`config.mk`:
```
export PLATFORM = asap7
export DESIGN_NAME = reverse_stream
export DESIGN_NICKNAME = d
export VERILOG_FILES = /design/src/rtl/rev_pkg.sv /design/src/rtl/rev_xform.sv /design/src/rtl/reverse_stream.sv
export SDC_FILE = /design/constraint.sdc
export NUM_CORES = 1
export LEC_CHECK = 0
export BUFFER_PORTS_ARGS = -buffer_cell BUFx2_ASAP7_75t_R
export CAP_MARGIN = 20
export CORE_AREA = 2.5 2.5 16.9 17.1
export CORNER = TC
export DETAILED_ROUTE_END_ITERATION = 7
export DIE_AREA = 0 0 19.4 19.6
export HOLD_SLACK_MARGIN = 8.0
export PLACE_DENSITY = 0.53
export SLEW_MARGIN = 0
export SYNTH_ARGS = -nofsm -noshare
export SYNTH_HDL_FRONTEND = slang
export SYNTH_SLANG_ARGS = --single-unit
```
`constraint.sdc`:
```
# times in ps, capacitances in fF
create_clock -name clk -period 340 [get_ports clk]
set_input_delay 51 -clock clk [delete_from_list [all_inputs] [get_ports clk]]
set_output_delay 51 -clock clk [all_outputs]
set_load 1 [all_outputs]
```
`src/rtl/rev_pkg.sv`:
```
// Shared types for the streaming bit reverser: per-beat reversal modes and the
// occupancy states of the main/skid storage pair.
package rev_pkg;

    typedef enum logic [1:0] {
        REV_BIT = 2'd0,
        REV_GRP = 2'd1,
        REV_IN  = 2'd2,
        PASS    = 2'd3
    } rev_mode_e;

    typedef enum logic [1:0] {
        EMPTY = 2'd0,
        ONE   = 2'd1,
        FULL  = 2'd2
    } rev_state_e;

endpackage

```
`src/rtl/rev_xform.sv`:
```
// Combinational beat transform: full bit reversal, group-order reversal,
// in-group bit reversal or pass-through, selected per beat.
module rev_xform
    import rev_pkg::*;
#(
    parameter int DATA_WIDTH  = 32,
    parameter int GROUP_WIDTH = 8
) (
    input  logic [DATA_WIDTH-1:0] data,
    input  rev_mode_e             mode,
    output logic [DATA_WIDTH-1:0] xdata
);

    localparam int NGRP = DATA_WIDTH / GROUP_WIDTH;

    if ((DATA_WIDTH % GROUP_WIDTH) != 0) begin : g_bad_group
        $error("rev_xform: GROUP_WIDTH (%0d) must divide DATA_WIDTH (%0d)", GROUP_WIDTH, DATA_WIDTH);
    end

    function automatic logic [DATA_WIDTH-1:0] rev_bits(input logic [DATA_WIDTH-1:0] d);
        logic [DATA_WIDTH-1:0] r;
        r = '0;
        for (int i = 0; i < DATA_WIDTH; i++) begin
            r[i] = d[DATA_WIDTH-1-i];
        end
        return r;
    endfunction

    function automatic logic [DATA_WIDTH-1:0] rev_groups(input logic [DATA_WIDTH-1:0] d);
        logic [DATA_WIDTH-1:0] r;
        r = '0;
        for (int k = 0; k < NGRP; k++) begin
            for (int b = 0; b < GROUP_WIDTH; b++) begin
                r[k*GROUP_WIDTH + b] = d[(NGRP-1-k)*GROUP_WIDTH + b];
            end
        end
        return r;
    endfunction

    function automatic logic [DATA_WIDTH-1:0] rev_in_groups(input logic [DATA_WIDTH-1:0] d);
        logic [DATA_WIDTH-1:0] r;
        r = '0;
        for (int k = 0; k < NGRP; k++) begin
            for (int b = 0; b < GROUP_WIDTH; b++) begin
                r[k*GROUP_WIDTH + b] = d[k*GROUP_WIDTH + GROUP_WIDTH-1-b];
            end
        end
        return r;
    endfunction

    always_comb begin
        xdata = data;
        case (mode)
            REV_BIT: xdata = rev_bits(data);
            REV_GRP: xdata = rev_groups(data);
            REV_IN:  xdata = rev_in_groups(data);
            default: xdata = data;
        endcase
    end

endmodule

```
`src/rtl/reverse_stream.sv`:
```
// Valid/ready bit reverser: transforms each beat on entry, holds it in a main
// register with a one-entry skid behind it. Optional counter: REV_STATS_EN.
module reverse_stream
    import rev_pkg::*;
#(
    parameter int DATA_WIDTH  = 32,
    parameter int GROUP_WIDTH = 8,
    parameter int CNT_WIDTH   = 16
) (
    input  logic                  clk,
    input  logic                  resetn,
    input  logic                  in_valid,
    output logic                  in_ready,
    input  logic [DATA_WIDTH-1:0] in_data,
    input  logic [1:0]            in_mode,
`ifdef REV_STATS_EN
    output logic [CNT_WIDTH-1:0]  beat_count,
    input  logic                  stats_clr,
`endif
    output logic                  out_valid,
    input  logic                  out_ready,
    output logic [DATA_WIDTH-1:0] out_data,
    output logic [1:0]            out_mode
);

    if (CNT_WIDTH < 1) begin : g_bad_cnt
        $error("reverse_stream: CNT_WIDTH must be at least 1");
    end

    rev_state_e            state_q, state_d;
    logic [DATA_WIDTH-1:0] xdata_p0;
    logic [DATA_WIDTH-1:0] main_data_p1, skid_data_p1;
    logic [1:0]            main_mode_p1, skid_mode_p1;
    logic                  fire_in, fire_out;
    logic                  load_main, main_from_skid, load_skid;

    rev_xform #(
        .DATA_WIDTH  (DATA_WIDTH),
        .GROUP_WIDTH (GROUP_WIDTH)
    ) u_xform (
        .data  (in_data),
        .mode  (rev_mode_e'(in_mode)),
        .xdata (xdata_p0)
    );

    // Readiness depends on occupancy only, so no combinational path from out_ready.
    assign in_ready  = (state_q != FULL) && resetn;
    assign out_valid = (state_q != EMPTY);
    assign fire_in   = in_valid && in_ready;
    assign fire_out  = out_valid && out_ready;
    assign out_data  = main_data_p1;
    assign out_mode  = main_mode_p1;

    always_ff @(posedge clk or negedge resetn) begin
        if (!resetn) begin
            state_q <= EMPTY;
        end else begin
            state_q <= state_d;
        end
    end

    always_comb begin
        state_d        = state_q;
        load_main      = 1'b0;
        main_from_skid = 1'b0;
        load_skid      = 1'b0;
        case (state_q)
            EMPTY: begin
                if (fire_in) begin
                    load_main = 1'b1;
                    state_d   = ONE;
                end
            end
            ONE: begin
                if (fire_in && fire_out) begin
                    load_main = 1'b1;
                end else if (fire_in) begin
                    load_skid = 1'b1;
                    state_d   = FULL;
                end else if (fire_out) begin
                    state_d = EMPTY;
                end
            end
            FULL: begin
                if (fire_out) begin
                    load_main      = 1'b1;
                    main_from_skid = 1'b1;
                    state_d        = ONE;
                end
            end
            default: state_d = EMPTY;
        endcase
    end

    // ---- stage p0 -> p1: main and skid storage, written only on a transfer ----
    always_ff @(posedge clk or negedge resetn) begin
        if (!resetn) begin
            main_data_p1 <= '0;
            main_mode_p1 <= '0;
        end else if (load_main) begin
            main_data_p1 <= main_from_skid ? skid_data_p1 : xdata_p0;
            main_mode_p1 <= main_from_skid ? skid_mode_p1 : in_mode;
        end
    end

    always_ff @(posedge clk or negedge resetn) begin
        if (!resetn) begin
            skid_data_p1 <= '0;
            skid_mode_p1 <= '0;
        end else if (load_skid) begin
            skid_data_p1 <= xdata_p0;
            skid_mode_p1 <= in_mode;
        end
    end

`ifdef REV_STATS_EN
    function automatic logic [CNT_WIDTH-1:0] sat_inc(input logic [CNT_WIDTH-1:0] v);
        return (&v) ? v : v + CNT_WIDTH'(1);
    endfunction

    logic [CNT_WIDTH-1:0] cnt_q;

    // Clear takes priority over an emit in the same cycle.
    always_ff @(posedge clk or negedge resetn) begin
        if (!resetn) begin
            cnt_q <= '0;
        end else if (stats_clr) begin
            cnt_q <= '0;
        end else if (fire_out) begin
            cnt_q <= sat_inc(cnt_q);
        end
    end

    assign beat_count = cnt_q;
`endif

endmodule

```
; Word level (Yosys, flattened, before mapping)
; Cells that the tools add are included.
[word_totals]
input_bits = 38
wordCells = 38
out_inout_bits = 36
register_bits = 70
[op_classes]
n_mux = 16
eq_ne = 9
reduce_logical = 8
[op_table]
columns = operator, count
row1 = 32-bit case mux with 3 select lines, 1
row2 = 32-bit 2-to-1 mux, 1
row3 = 2-bit 2-to-1 mux, 6
row4 = "2-bit != test, second input constant", 4
row5 = 1-bit 2-to-1 mux, 6
row6 = 2-bit case mux with 3 select lines, 1
row7 = "2-bit by 1-bit == test with 1-bit output, second input constant", 2
row8 = "2-bit == test, second input constant", 2
row9 = 1-bit logical AND, 4
row10 = 2-bit zero test, 2
row11 = 4-bit AND reduction, 1
row12 = "3-bit != test, second input constant", 1
row13 = 1-bit case mux with 3 select lines, 1
row14 = 2-bit nonzero test, 1

; Logic depth before layout (Yosys ltp)
; Gate-level depths: netlist of run 1.
[depth]
depth_word = 6
ltp_mapped = 7

; Hierarchy
; A second synthesis of run 1 with hierarchy kept.
[unflattened]
hier_cells = 570
area_unflattened_um2 = 72.856
[modules_own_cells]
columns = mod, area_per_inst_um2, cells_per_inst, instances
row1 = reverse_stream, 54.500, 392, 1
row2 = rev_xform, 18.356, 178, 1

; Worst setup path after synthesis of run 1
; Ideal clock, no wire load.
[synth_timing]
path_kind = register to register
start = register state_q[1]
end = register main_data_p1[0], in the netlist out_data[0]
path_stages_with_launch = 6
n_path_buf = 1
slack_ps = 92.6
synth_period_minus_slack_ps = 247.4
setup_time_ps = 21.2
arrival_time_ps = 226.2
cell_sequence = DFFASRHQNx1 -> AND3x4 -> OA21x2 -> AOI21x1 -> BUFx6f -> AO221x1
[synth_via]
elab_chain_cells = 6
elab_cells_between_ends = 15
[synth_rtl]
columns = item, line
row1 = "start, declared", reverse_stream.sv:30  ; rev_state_e state_q, state_d;
row2 = "start signal, assigned", reverse_stream.sv:58  ; state_q <= state_d;
row3 = 2-bit != test, reverse_stream.sv:47  ; assign in_ready = (state_q != FULL) && resetn;
row4 = 1-bit logical AND, reverse_stream.sv:47
row5 = 1-bit logical AND, reverse_stream.sv:49  ; assign fire_in = in_valid && in_ready;
row6 = 1-bit logical AND, reverse_stream.sv:75  ; if (fire_in && fire_out) begin
row7 = 1-bit 2-to-1 mux, reverse_stream.sv:75
row8 = 1-bit case mux with 3 select lines, reverse_stream.sv:67  ; case (state_q)
row9 = "end signal, assigned", reverse_stream.sv:101  ; main_data_p1 <= main_from_skid ? skid_data_p1 : xdata_p0;
row10 = "end, declared", reverse_stream.sv:32  ; logic [DATA_WIDTH-1:0] main_data_p1, skid_data_p1;
; Parallel ways exist; a longest one is shown, timed or not.
; A chain may end at the register's enable or synchronous reset.

; Worst setup path after layout of run 1
[layout_timing]
start = register state_q[1]
end = register main_data_p1[22], in the netlist out_data[22]
; Same word-level chain as after synthesis.

==> results.tsv, run 1 <==
stage	metric	value	unit
placed_design	io_buffers	73	
critical_path	critPathMaxFanout	34	
power	switching_share	31.7	%
clock_network	worstSkewPairLatency	64	ps
cells_and_area	drive_gt1_share	28.9	%
synthesis	synth.area.top_cells	DFFASRHQNx1, NOR2x1, OA211x2	
power	power.total	0.000859	W
detailed_routing	drtAntennaViolNets	0	
synthesis	synth_area_leader_cell	DFFASRHQNx1	
cells_and_area	seqCellArea	26.5	sq um
status	status	finished clean	
synthesis	synth_top_cell_area_share	43.3	%
clock_network	path_clk_slew	24	ps
timing	drv_slew	0	
floorplanning	io_pins	74	
power	sequentialPowerShare	45.5	%
cells_and_area	finalNetCount	624	
job	maxCapViolCount	0	
detailed_routing	via_count	4622	
floorplanning	rows	53	
floorplanning	start_util	29.9	%
critical_path	endpoint_kind	flip-flop	
power	clock_power_share	22.8	%
power	internal_power	0.000586	W
power	cellPowerDensity	11800	nW/um^2
cells_and_area	nFillCells	1047	
power	p_leak	43.7	nW
detailed_routing	m4_length	122	um
synthesis	synth_cell_types	21	
synthesis	yosysWarnings	1	
timing	max_freq	3620	MHz
global_routing	grt_pass1_wl	2250	um
cells_and_area	diodes	0	
timing	fin_skew	4.99	ps
critical_path	reg2reg_setup_slack	63	ps
detailed_routing	first_iter_violations	137	
clock_network	cts_tree	done	
detailed_routing	drcViolationCount	0	
timing	max_slew_margin	36.8	%
worst_hold_path	hold_path_class	in2async	
critical_path	path_class	reg2reg	
placed_design	routabilityCongestion	0.529	
timing	final_hold_viol_count	0	
clock_network	htree_levels	3	
critical_path	startpoint_type	flip-flop	
detailed_routing	post_drt_via_cell_ratio	6.63	
power	irDropWorstVdd	2.41	mV
power	comb_power_share	31.7	%
global_routing	track_usage	4.70	%
floorplanning	die_y	19.6	um
placed_design	dp.cells	680	
power	switching_power	0.000273	W
timing	fin_tns_setup	0	ps
floorplanning	die_w	19.4	um
critical_path	endpoint	out_data[22]	
detailed_routing	wl_m3	691	um
synthesis	avgSynthCellArea	0.134	sq um
clock_network	cts-root-buf	BUFx4	
cells_and_area	syn2layout_area_growth	19.2	%
clock_network	postCtsResizedCells	0	
detailed_routing	wl_per_cell	2.16	um
timing	worst_pin_slew	202	ps
clock_network	cts_setup_buffers	0	
synthesis	ys_seq_area_share	43.3	%
clock_network	numCtsBuffers	9	
placed_design	place_hpwl	1050	um
critical_path	r2r-start	state_q[1]	
floorplanning	dieArea	380	sq um
detailed_routing	m2_length	592	um
critical_path	arrival	321	ps
synthesis	synth_area	61.3	sq um
global_routing	grt_max_degree	75	
detailed_routing	drt-total-wl	1510	um
synthesis	syn_inst	457	
critical_path	critPathRequiredTime	385	ps
timing	period_share	81.3	%
critical_path	crit_start	state_q[1]	
global_routing	grt_overflow	0	
detailed_routing	drt_first_pass_iters	4	
cells_and_area	fin_cells	697	
timing	fin_crit	277	ps
synthesis	ys_ff_latch	70	
timing	grt_setup_unrepaired	no	
timing	finalSetupViolCount	0	
cells_and_area	multiInputGateArea	28.6	sq um
critical_path	rr_worst_depth	5	
floorplanning	core_region_area	205	sq um
global_routing	grt_pass1_vias	4050	
clock_network	clock_sinks	70	
clock_network	cts_buffer_depth	2	
critical_path	r2r-end	out_data[22]	
[metrics by stage]
stage	instance area [sq um]	setup slack (ps)	hold WS, ps	util [%]
detailed placement	70.9	49.1	59.4	34.6
global route	73.0	50.7	14.3	35.6
finish	73.0	63.4	18.4	35.6
global placement	70.9	46.9	58.7	34.6
CTS	72.9	63.5	14.9	35.6
floorplan	64.3	92.6	29.8	-
[critical path, stage by stage, from the launching register on]
cell	delay (ps)
DFFASRHQNx1	85
AND3x4	39
OA21x2	20
AOI21x1	13
BUFx3	49
AO221x1	43
[final cells by class]
cell class	count	area share [%]
clock buffer	15	2.68
clock inverter	1	0.0999
inverter	71	4.27
multi-input combinational	280	39.2
sequential	70	36.4
tap	106	4.23
tie	70	4.19
timing repair buffer	84	8.99
[cell usage after synthesis]
cell type	number
OA21x2	3
AND2x2	2
AND4x1	1
NOR2x1	99
TIEHIx1	1
AND3x1	1
NAND2x1	34
BUFx3	8
INVx2	1
AO32x1	2
AND3x4	1
OR3x1	1
AO22x1	1
BUFx6f	4
DFFASRHQNx1	70
AO221x1	32
BUFx2	23
AO21x1	36
INVx1	70
OA211x2	64
AOI21x1	3
[cell usage in the layout, fill, tap and decap left out, types with 3 or more instances in the layout]
master,instances
AO21x1,36
AO221x1,32
AOI21x1,3
BUFx10,3
BUFx2,75
BUFx3,5
BUFx4,9
BUFx6f,5
DFFASRHQNx1,70
INVx1,70
NAND2x1,34
NOR2x1,99
OA211x2,64
OA21x2,3
TIEHIx1,70
[cells by family (layout without fill, tap and decap cells)]
family / Yosys count / after routing / share of synthesized area (%)
buf+inv: 106 / 171 / 9.93
simple gates: 139 / 139 / 20.1
other cells: 1 / 70 / 0.0714
compound gates: 141 / 141 / 26.6
flops: 70 / 70 / 43.3
[per-layer routing]
layer | track usage [%] | share of wire [%] | vias to the layer above
M3 | 8.71 | 46 | 227
M7 | 0 | 0 | -
M5 | 2.72 | 6.8 | 0
M4 | 1.80 | 8.1 | 59
M6 | 0 | 0 | 0
M1 | - | - | 1734
M2 | 9.89 | 39 | 2602
[power by group through the flow]
stage,clock (W),sequential (W),combinational [W]
after floorplan,0,0.000393,0.000200
after CTS,0.000199,0.000392,0.000278
final,0.000196,0.000391,0.000272
after detailed placement,0,0.000398,0.000276
after global routing,0.000208,0.000396,0.000291
after global placement,0,0.000397,0.000274
[registers in the layout (all words and copies together), names as in the netlist]
register	flops
skid_data_p1	32
skid_mode_p1	2
state_q	2
out_data	32
out_mode	2
[worst min-delay path by stage]
stage / start / to / slack, ps / cells past startpoint
3_3_place_gp: out_mode[0] / out_mode[0] / 59 / 1
3_5_place_dp: out_mode[0] / out_mode[0] / 59 / 1
6_report: resetn / out_mode[1] / 18 / 3
5_1_grt: out_ready / state_q[1] / 14 / 3
2_1_floorplan: resetn / out_data[0] / 30 / 0
4_1_cts: out_ready / state_q[1] / 15 / 3
[timing repair]
action                                  CTS  global route
endpoints found under the setup margin    0             0
hold buffers                              0             1
endpoints found under the hold margin     0             7
(Power assumes the default switching activity.)
==> inputs of run 2 (changes only) <==
--- a/config.mk
+++ b/config.mk
@@ -12,7 +12,7 @@
 export DETAILED_ROUTE_END_ITERATION = 7
 export DIE_AREA = 0 0 19.4 19.6
 export HOLD_SLACK_MARGIN = 8.0
-export PLACE_DENSITY = 0.53
+export PLACE_DENSITY = 0.55
 export SLEW_MARGIN = 0
 export SYNTH_ARGS = -nofsm -noshare
 export SYNTH_HDL_FRONTEND = slang
==> constraint.sdc (replaced) <==
# times in ps, capacitances in fF
create_clock -name clk -period 240 [get_ports clk]
set_input_delay 36 -clock clk [delete_from_list [all_inputs] [get_ports clk]]
set_output_delay 36 -clock clk [all_outputs]
set_load 1 [all_outputs]
==> run 2 against run 1 <==
Effect of this change: register-to-register slack got worse by 56 ps; sequential power rose by 42%; first-iteration DRC count rose by 53%; global-route usage fell by 0.059 points; worst hold slack got worse by 4.3 ps; final cell count rose by 1.7%; utilization rose by 0.75 points; final area rose by 2.1%; flip-flop and latch count did not move; clock skew fell by 1.7 ps.
==> results.tsv, run 2 (synthesis gave the netlist of run 1 again) <==
stage	metric	value	unit
global_routing	grt_overflow	0	
cells_and_area	syn2layout_area_growth	21.7	%
power	internal_power	0.000835	W
critical_path	arrival	200	ps
clock_network	numCtsBuffers	9	
timing	fin_tns_setup	0	ps
timing	finalSetupViolCount	0	
detailed_routing	drt_first_pass_iters	4	
critical_path	critPathRequiredTime	204	ps
detailed_routing	drtAntennaViolNets	0	
clock_network	worstSkewPairLatency	62	ps
power	switching_share	31.6	%
timing	max_slew_margin	53.4	%
global_routing	track_usage	4.64	%
cells_and_area	final_core_util	36.4	%
floorplanning	io_pins	74	
placed_design	place_hpwl	1120	um
timing	max_freq	4230	MHz
cells_and_area	layout_common_cells	NOR2x1, BUFx2, INVx1, DFFASRHQNx1, TIEHIx1	
detailed_routing	drt-total-wl	1490	um
detailed_routing	via_count	4702	
detailed_routing	wl_per_cell	2.10	um
detailed_routing	m2_length	565	um
critical_path	startpoint_type	flip-flop	
placed_design	io_buffers	73	
critical_path	path_class	reg2out	
detailed_routing	wl_m3	704	um
clock_network	clock_sinks	70	
timing	drv_slew	0	
power	comb_power_share	32.7	%
power	switching_power	0.000385	W
power	cellPowerDensity	16400	nW/um^2
cells_and_area	finalNetCount	637	
clock_network	cts_tree	done	
power	irDropWorstVdd	3.39	mV
power	p_leak	46.5	nW
floorplanning	die_y	19.6	um
timing	worst_pin_slew	149	ps
cells_and_area	diodes	0	
global_routing	grt_max_degree	51	
clock_network	htree_levels	3	
timing	grt_setup_unrepaired	yes	
timing	fin_skew	3.30	ps
detailed_routing	post_drt_via_cell_ratio	6.63	
status	status	finished clean	
floorplanning	rows	53	
clock_network	cts_buffer_depth	2	
job	maxCapViolCount	0	
cells_and_area	nFillCells	1040	
floorplanning	core_region_area	205	sq um
floorplanning	start_util	29.9	%
critical_path	critPathMaxFanout	6	
power	clock_power_share	22.0	%
cells_and_area	drive_gt1_share	30.3	%
detailed_routing	drcViolationCount	0	
detailed_routing	m4_length	125	um
floorplanning	die_w	19.4	um
timing	fin_crit	236	ps
timing	final_hold_viol_count	0	
detailed_routing	first_iter_violations	210	
critical_path	endpoint_kind	output port	
clock_network	path_clk_slew	21	ps
cells_and_area	final_common_cell	NOR2x1	
critical_path	r2r-start	state_q[1]	
global_routing	grt_pass1_wl	2290	um
timing	period_share	98.5	%
power	sequentialPowerShare	45.4	%
floorplanning	dieArea	380	sq um
worst_hold_path	hold_path_class	in2async	
placed_design	routabilityCongestion	0.551	
critical_path	crit_start	state_q[1]	
power	power.total	0.00122	W
global_routing	grt_pass1_vias	4252	
clock_network	cts-root-buf	BUFx4	
[run 2: cell count changes in the layout (fill, tap and decap cells not counted)]
cell / previous run / this run
AND2x2: 2 / 1
BUFx3: 5 / 12
INVx4: 0 / 1
AND2x4: 0 / 1
BUFx6f: 5 / 10
BUFx2: 75 / 74
BUFx10: 3 / 4
INVx3: 1 / 0
[run 2: worst paths after layout]
path                          endpoint  slack, ps  cells after the start
hold reg to reg            out_mode[0]         61                      1
min in group clk            state_q[1]         18                      3
setup / recovery              in_ready          4                      3
max in group asynchronous  out_mode[1]        107                      4
setup reg to reg           out_data[8]          8                      5
hold / removal              state_q[1]         14                      3
[run 2: cell type report]
type / count / area [sq um] / area share, %
tie: 70 / 3.06 / 4.11
tap: 106 / 3.09 / 4.15
inverter: 71 / 3.12 / 4.19
clock buffer: 14 / 1.88 / 2.52
sequential: 70 / 26.5 / 35.6
multi-input combinational: 280 / 28.6 / 38.4
clock inverter: 1 / 0.0875 / 0.117
timing repair buffer: 97 / 8.11 / 10.9
[run 2: metrics by stage]
step	setup WS, ps	instance area, sq um	hold WS [ps]	cells
2_1_floorplan	-7.40	64.3	14.8	526
3_3_place_gp	13.8	72.3	61.7	691
3_5_place_dp	10.2	72.3	62.4	691
4_1_cts	0.243	74.5	15.8	709
5_1_grt	-6.57	74.5	13.7	709
6_report	3.58	74.5	14.2	709
[run 2: per-layer routing]
metal / vias to the layer above / share of wire (%) / track usage [%]
M1: 1759 / - / -
M2: 2613 / 38 / 10.1
M3: 264 / 47 / 8.86
M4: 66 / 8.4 / 1.57
M5: 0 / 6.1 / 2.18
M6: 0 / 0 / 0
M7: - / 0 / 0
[run 2: critical path, stage by stage, from the launching register on]
cell and delay [ps]:
DFFASRHQNx1 69, BUFx6f 27, OA21x2 24, BUFx3 18
[run 2: power groups by stage]
stage                     clock [W]  combinational, W  sequential [W]
after CTS                  0.000272          0.000406        0.000554
after detailed placement          0          0.000401        0.000564
after floorplan                   0          0.000284        0.000557
final                      0.000268          0.000399        0.000554
after global placement            0          0.000398        0.000563
after global routing       0.000284          0.000427        0.000561
[run 2: repair_timing]
| item | 4_1_cts | 5_1_grt |
|---|---|---|
| endpoints found under the hold margin | 25 | 0 |
| pin swaps | 0 | 1 |
| hold buffers | 2 | 0 |
| setup buffers | 1 | 0 |
| resized for setup | 1 | 1 |
| setup endpoints to repair | 1 | 9 |
==> inputs of run 3 (changes only) <==
--- a/config.mk
+++ b/config.mk
@@ -5,14 +5,15 @@
 export SDC_FILE = /design/constraint.sdc
 export NUM_CORES = 1
 export LEC_CHECK = 0
-export BUFFER_PORTS_ARGS = -buffer_cell BUFx2_ASAP7_75t_R
+export ABC_CLOCK_PERIOD_IN_PS = 240
 export CAP_MARGIN = 20
 export CORE_AREA = 2.5 2.5 16.9 17.1
 export CORNER = TC
 export DETAILED_ROUTE_END_ITERATION = 7
 export DIE_AREA = 0 0 19.4 19.6
+export DONT_BUFFER_PORTS = 1
 export HOLD_SLACK_MARGIN = 8.0
-export PLACE_DENSITY = 0.55
+export PLACE_DENSITY = 0.51
 export SLEW_MARGIN = 0
 export SYNTH_ARGS = -nofsm -noshare
 export SYNTH_HDL_FRONTEND = slang
==> run 3 against run 2 <==
Effect of this change: utilization down 2.8 points; final cell count down 9.9%; count of clock-buffer cells in the layout down 3; first-iteration DRC count down 52%; power down 7.9%; die area unchanged; register-to-register slack worse by 3 ps; clock power down 7%; largest power group unchanged; critical endpoint is now skid_mode_p1[1].
==> results.tsv, run 3 (synthesis gave the netlist of run 1 again) <==
stage	metric	value	unit
global_routing	grt_max_degree	99	
critical_path	endpoint_kind	flip-flop	
placed_design	dp.cells	611	
cells_and_area	drive_gt1_share	21.2	%
placed_design	place_hpwl	1050	um
placed_design	routabilityCongestion	0.508	
critical_path	critPathRequiredTime	287	ps
critical_path	path_class	reg2reg	
timing	worst_pin_slew	179	ps
timing	finalSetupViolCount	0	
detailed_routing	drtAntennaViolNets	0	
timing	fin_crit	236	ps
power	switching_power	0.000371	W
clock_network	htree_levels	3	
global_routing	track_usage	4.58	%
critical_path	path_buf_inv	2	
detailed_routing	post_drt_via_cell_ratio	6.73	
power	irDropWorstVdd	3.35	mV
global_routing	grt_pass1_wl	2200	um
worst_hold_path	hold_path_class	in2async	
placed_design	dp_slack	5.39	ps
cells_and_area	final_common_cell	NOR2x1	
clock_network	cts-root-buf	BUFx4	
clock_network	worstSkewPairLatency	63	ps
floorplanning	dieArea	380	sq um
cells_and_area	layout_common_cells	NOR2x1, INVx1, DFFASRHQNx1, TIEHIx1, OA211x2	
timing	fin_skew	3.80	ps
detailed_routing	drcViolationCount	0	
clock_network	cts_tree	done	
detailed_routing	wl_per_cell	2.29	um
timing	whs	11.7	ps
timing	max_freq	4240	MHz
cells_and_area	syn2layout_area_growth	12.4	%
clock_network	cts_setup_buffers	0	
status	status	finished clean	
timing	grt_setup_unrepaired	yes	
power	internal_power	0.000753	W
critical_path	startpoint_type	flip-flop	
floorplanning	io_pins	74	
timing	fin_tns_setup	0	ps
power	cellPowerDensity	16300	nW/um^2
detailed_routing	via_count	4300	
global_routing	grt_overflow	0	
timing	layout_setup_ws	4.33	ps
floorplanning	die_w	19.4	um
critical_path	crit_family	simple AND/OR/NAND/NOR gates	
cells_and_area	diodes	0	
timing	period_share	98.2	%
detailed_routing	drt_first_pass_iters	4	
cells_and_area	finalNetCount	566	
clock_network	clock_sinks	70	
detailed_routing	first_iter_violations	101	
detailed_routing	drt-total-wl	1470	um
cells_and_area	fin_cells	639	
critical_path	cp_cell_sequence	AND3x4 -> AND2x2 -> BUFx6f -> NOR2x1 -> AO21x1 -> BUFx2	
timing	max_slew_margin	44.0	%
floorplanning	rows	53	
clock_network	path_clk_slew	25	ps
timing	drv_slew	0	
floorplanning	core_region_area	205	sq um
critical_path	cpPeakStageDelay	75	ps
power	p_leak	40.5	nW
power	comb_power_share	28.5	%
power	switching_share	33.0	%
global_routing	grt_pass1_vias	3852	
timing	final_hold_viol_count	0	
power	clock_power_share	22.3	%
power	sequentialPowerShare	49.3	%
critical_path	crit_slowest_cell	DFFASRHQNx1	
floorplanning	die_y	19.6	um
critical_path	arrival	282	ps
placed_design	io_buffers	0	
floorplanning	start_util	29.9	%
job	maxCapViolCount	0	
clock_network	numCtsBuffers	9	
clock_network	cts_buffer_depth	2	
critical_path	critPathMaxFanout	20	
## run 3: cell type report
class / instances / area [sq um]
sequential: 70 / 26.5
tap: 106 / 3.09
multi-input combinational: 280 / 28.6
tie: 70 / 3.06
fill: 958 / 136
clock inverter: 5 / 0.481
inverter: 71 / 3.12
clock buffer: 11 / 1.33
timing repair buffer: 26 / 2.64
## run 3: power by group through the flow
stage / registers, W / logic [W] / clock network [W]
global placement: 0.000562 / 0.000311 / 0
CTS: 0.000554 / 0.000328 / 0.000255
finish: 0.000554 / 0.000320 / 0.000250
detailed placement: 0.000563 / 0.000313 / 0
floorplan: 0.000557 / 0.000284 / 0
global route: 0.000561 / 0.000346 / 0.000266
## run 3: routing by layer
metal	vias up	routed length (um)	GRT usage (%)
M2	2422	535	9.22
M3	200	651	8.16
M6	0	0	0
M5	0	128	2.70
M7	-	0	0
M4	60	150	2.57
M1	1618	-	-
## run 3: timing repair
item,CTS,global route
hold buffers,10,2
endpoints found under the setup margin,0,13
hold endpoints to repair,76,9
## run 3: stage by stage
stage	power (W)	cell area, sq um	util (%)
final	0.00112	68.8	33.6
after global routing	0.00117	68.8	33.6
after CTS	0.00114	68.6	33.5
after detailed placement	0.000876	66.0	32.2
after global placement	0.000873	66.0	32.2
after floorplan	0.000840	64.3	-
## run 3: worst paths after layout
path / start / to / slack, ps / cells past startpoint
worst max-delay path: state_q[1] / skid_mode_p1[1] / 4 / 6
worst min-delay path: resetn / out_data[5] / 12 / 3
worst max register to register: state_q[1] / skid_mode_p1[1] / 4 / 6
worst min register to register: out_mode[1] / out_mode[1] / 57 / 1
max in group asynchronous: resetn / out_data[20] / 168 / 3
min in group clk: in_mode[1] / skid_mode_p1[1] / 13 / 3
## run 3: tightest hold or removal path, delay by kind of cell
family | cells | cell delay [ps]
buffers and inverters | 3 | 72
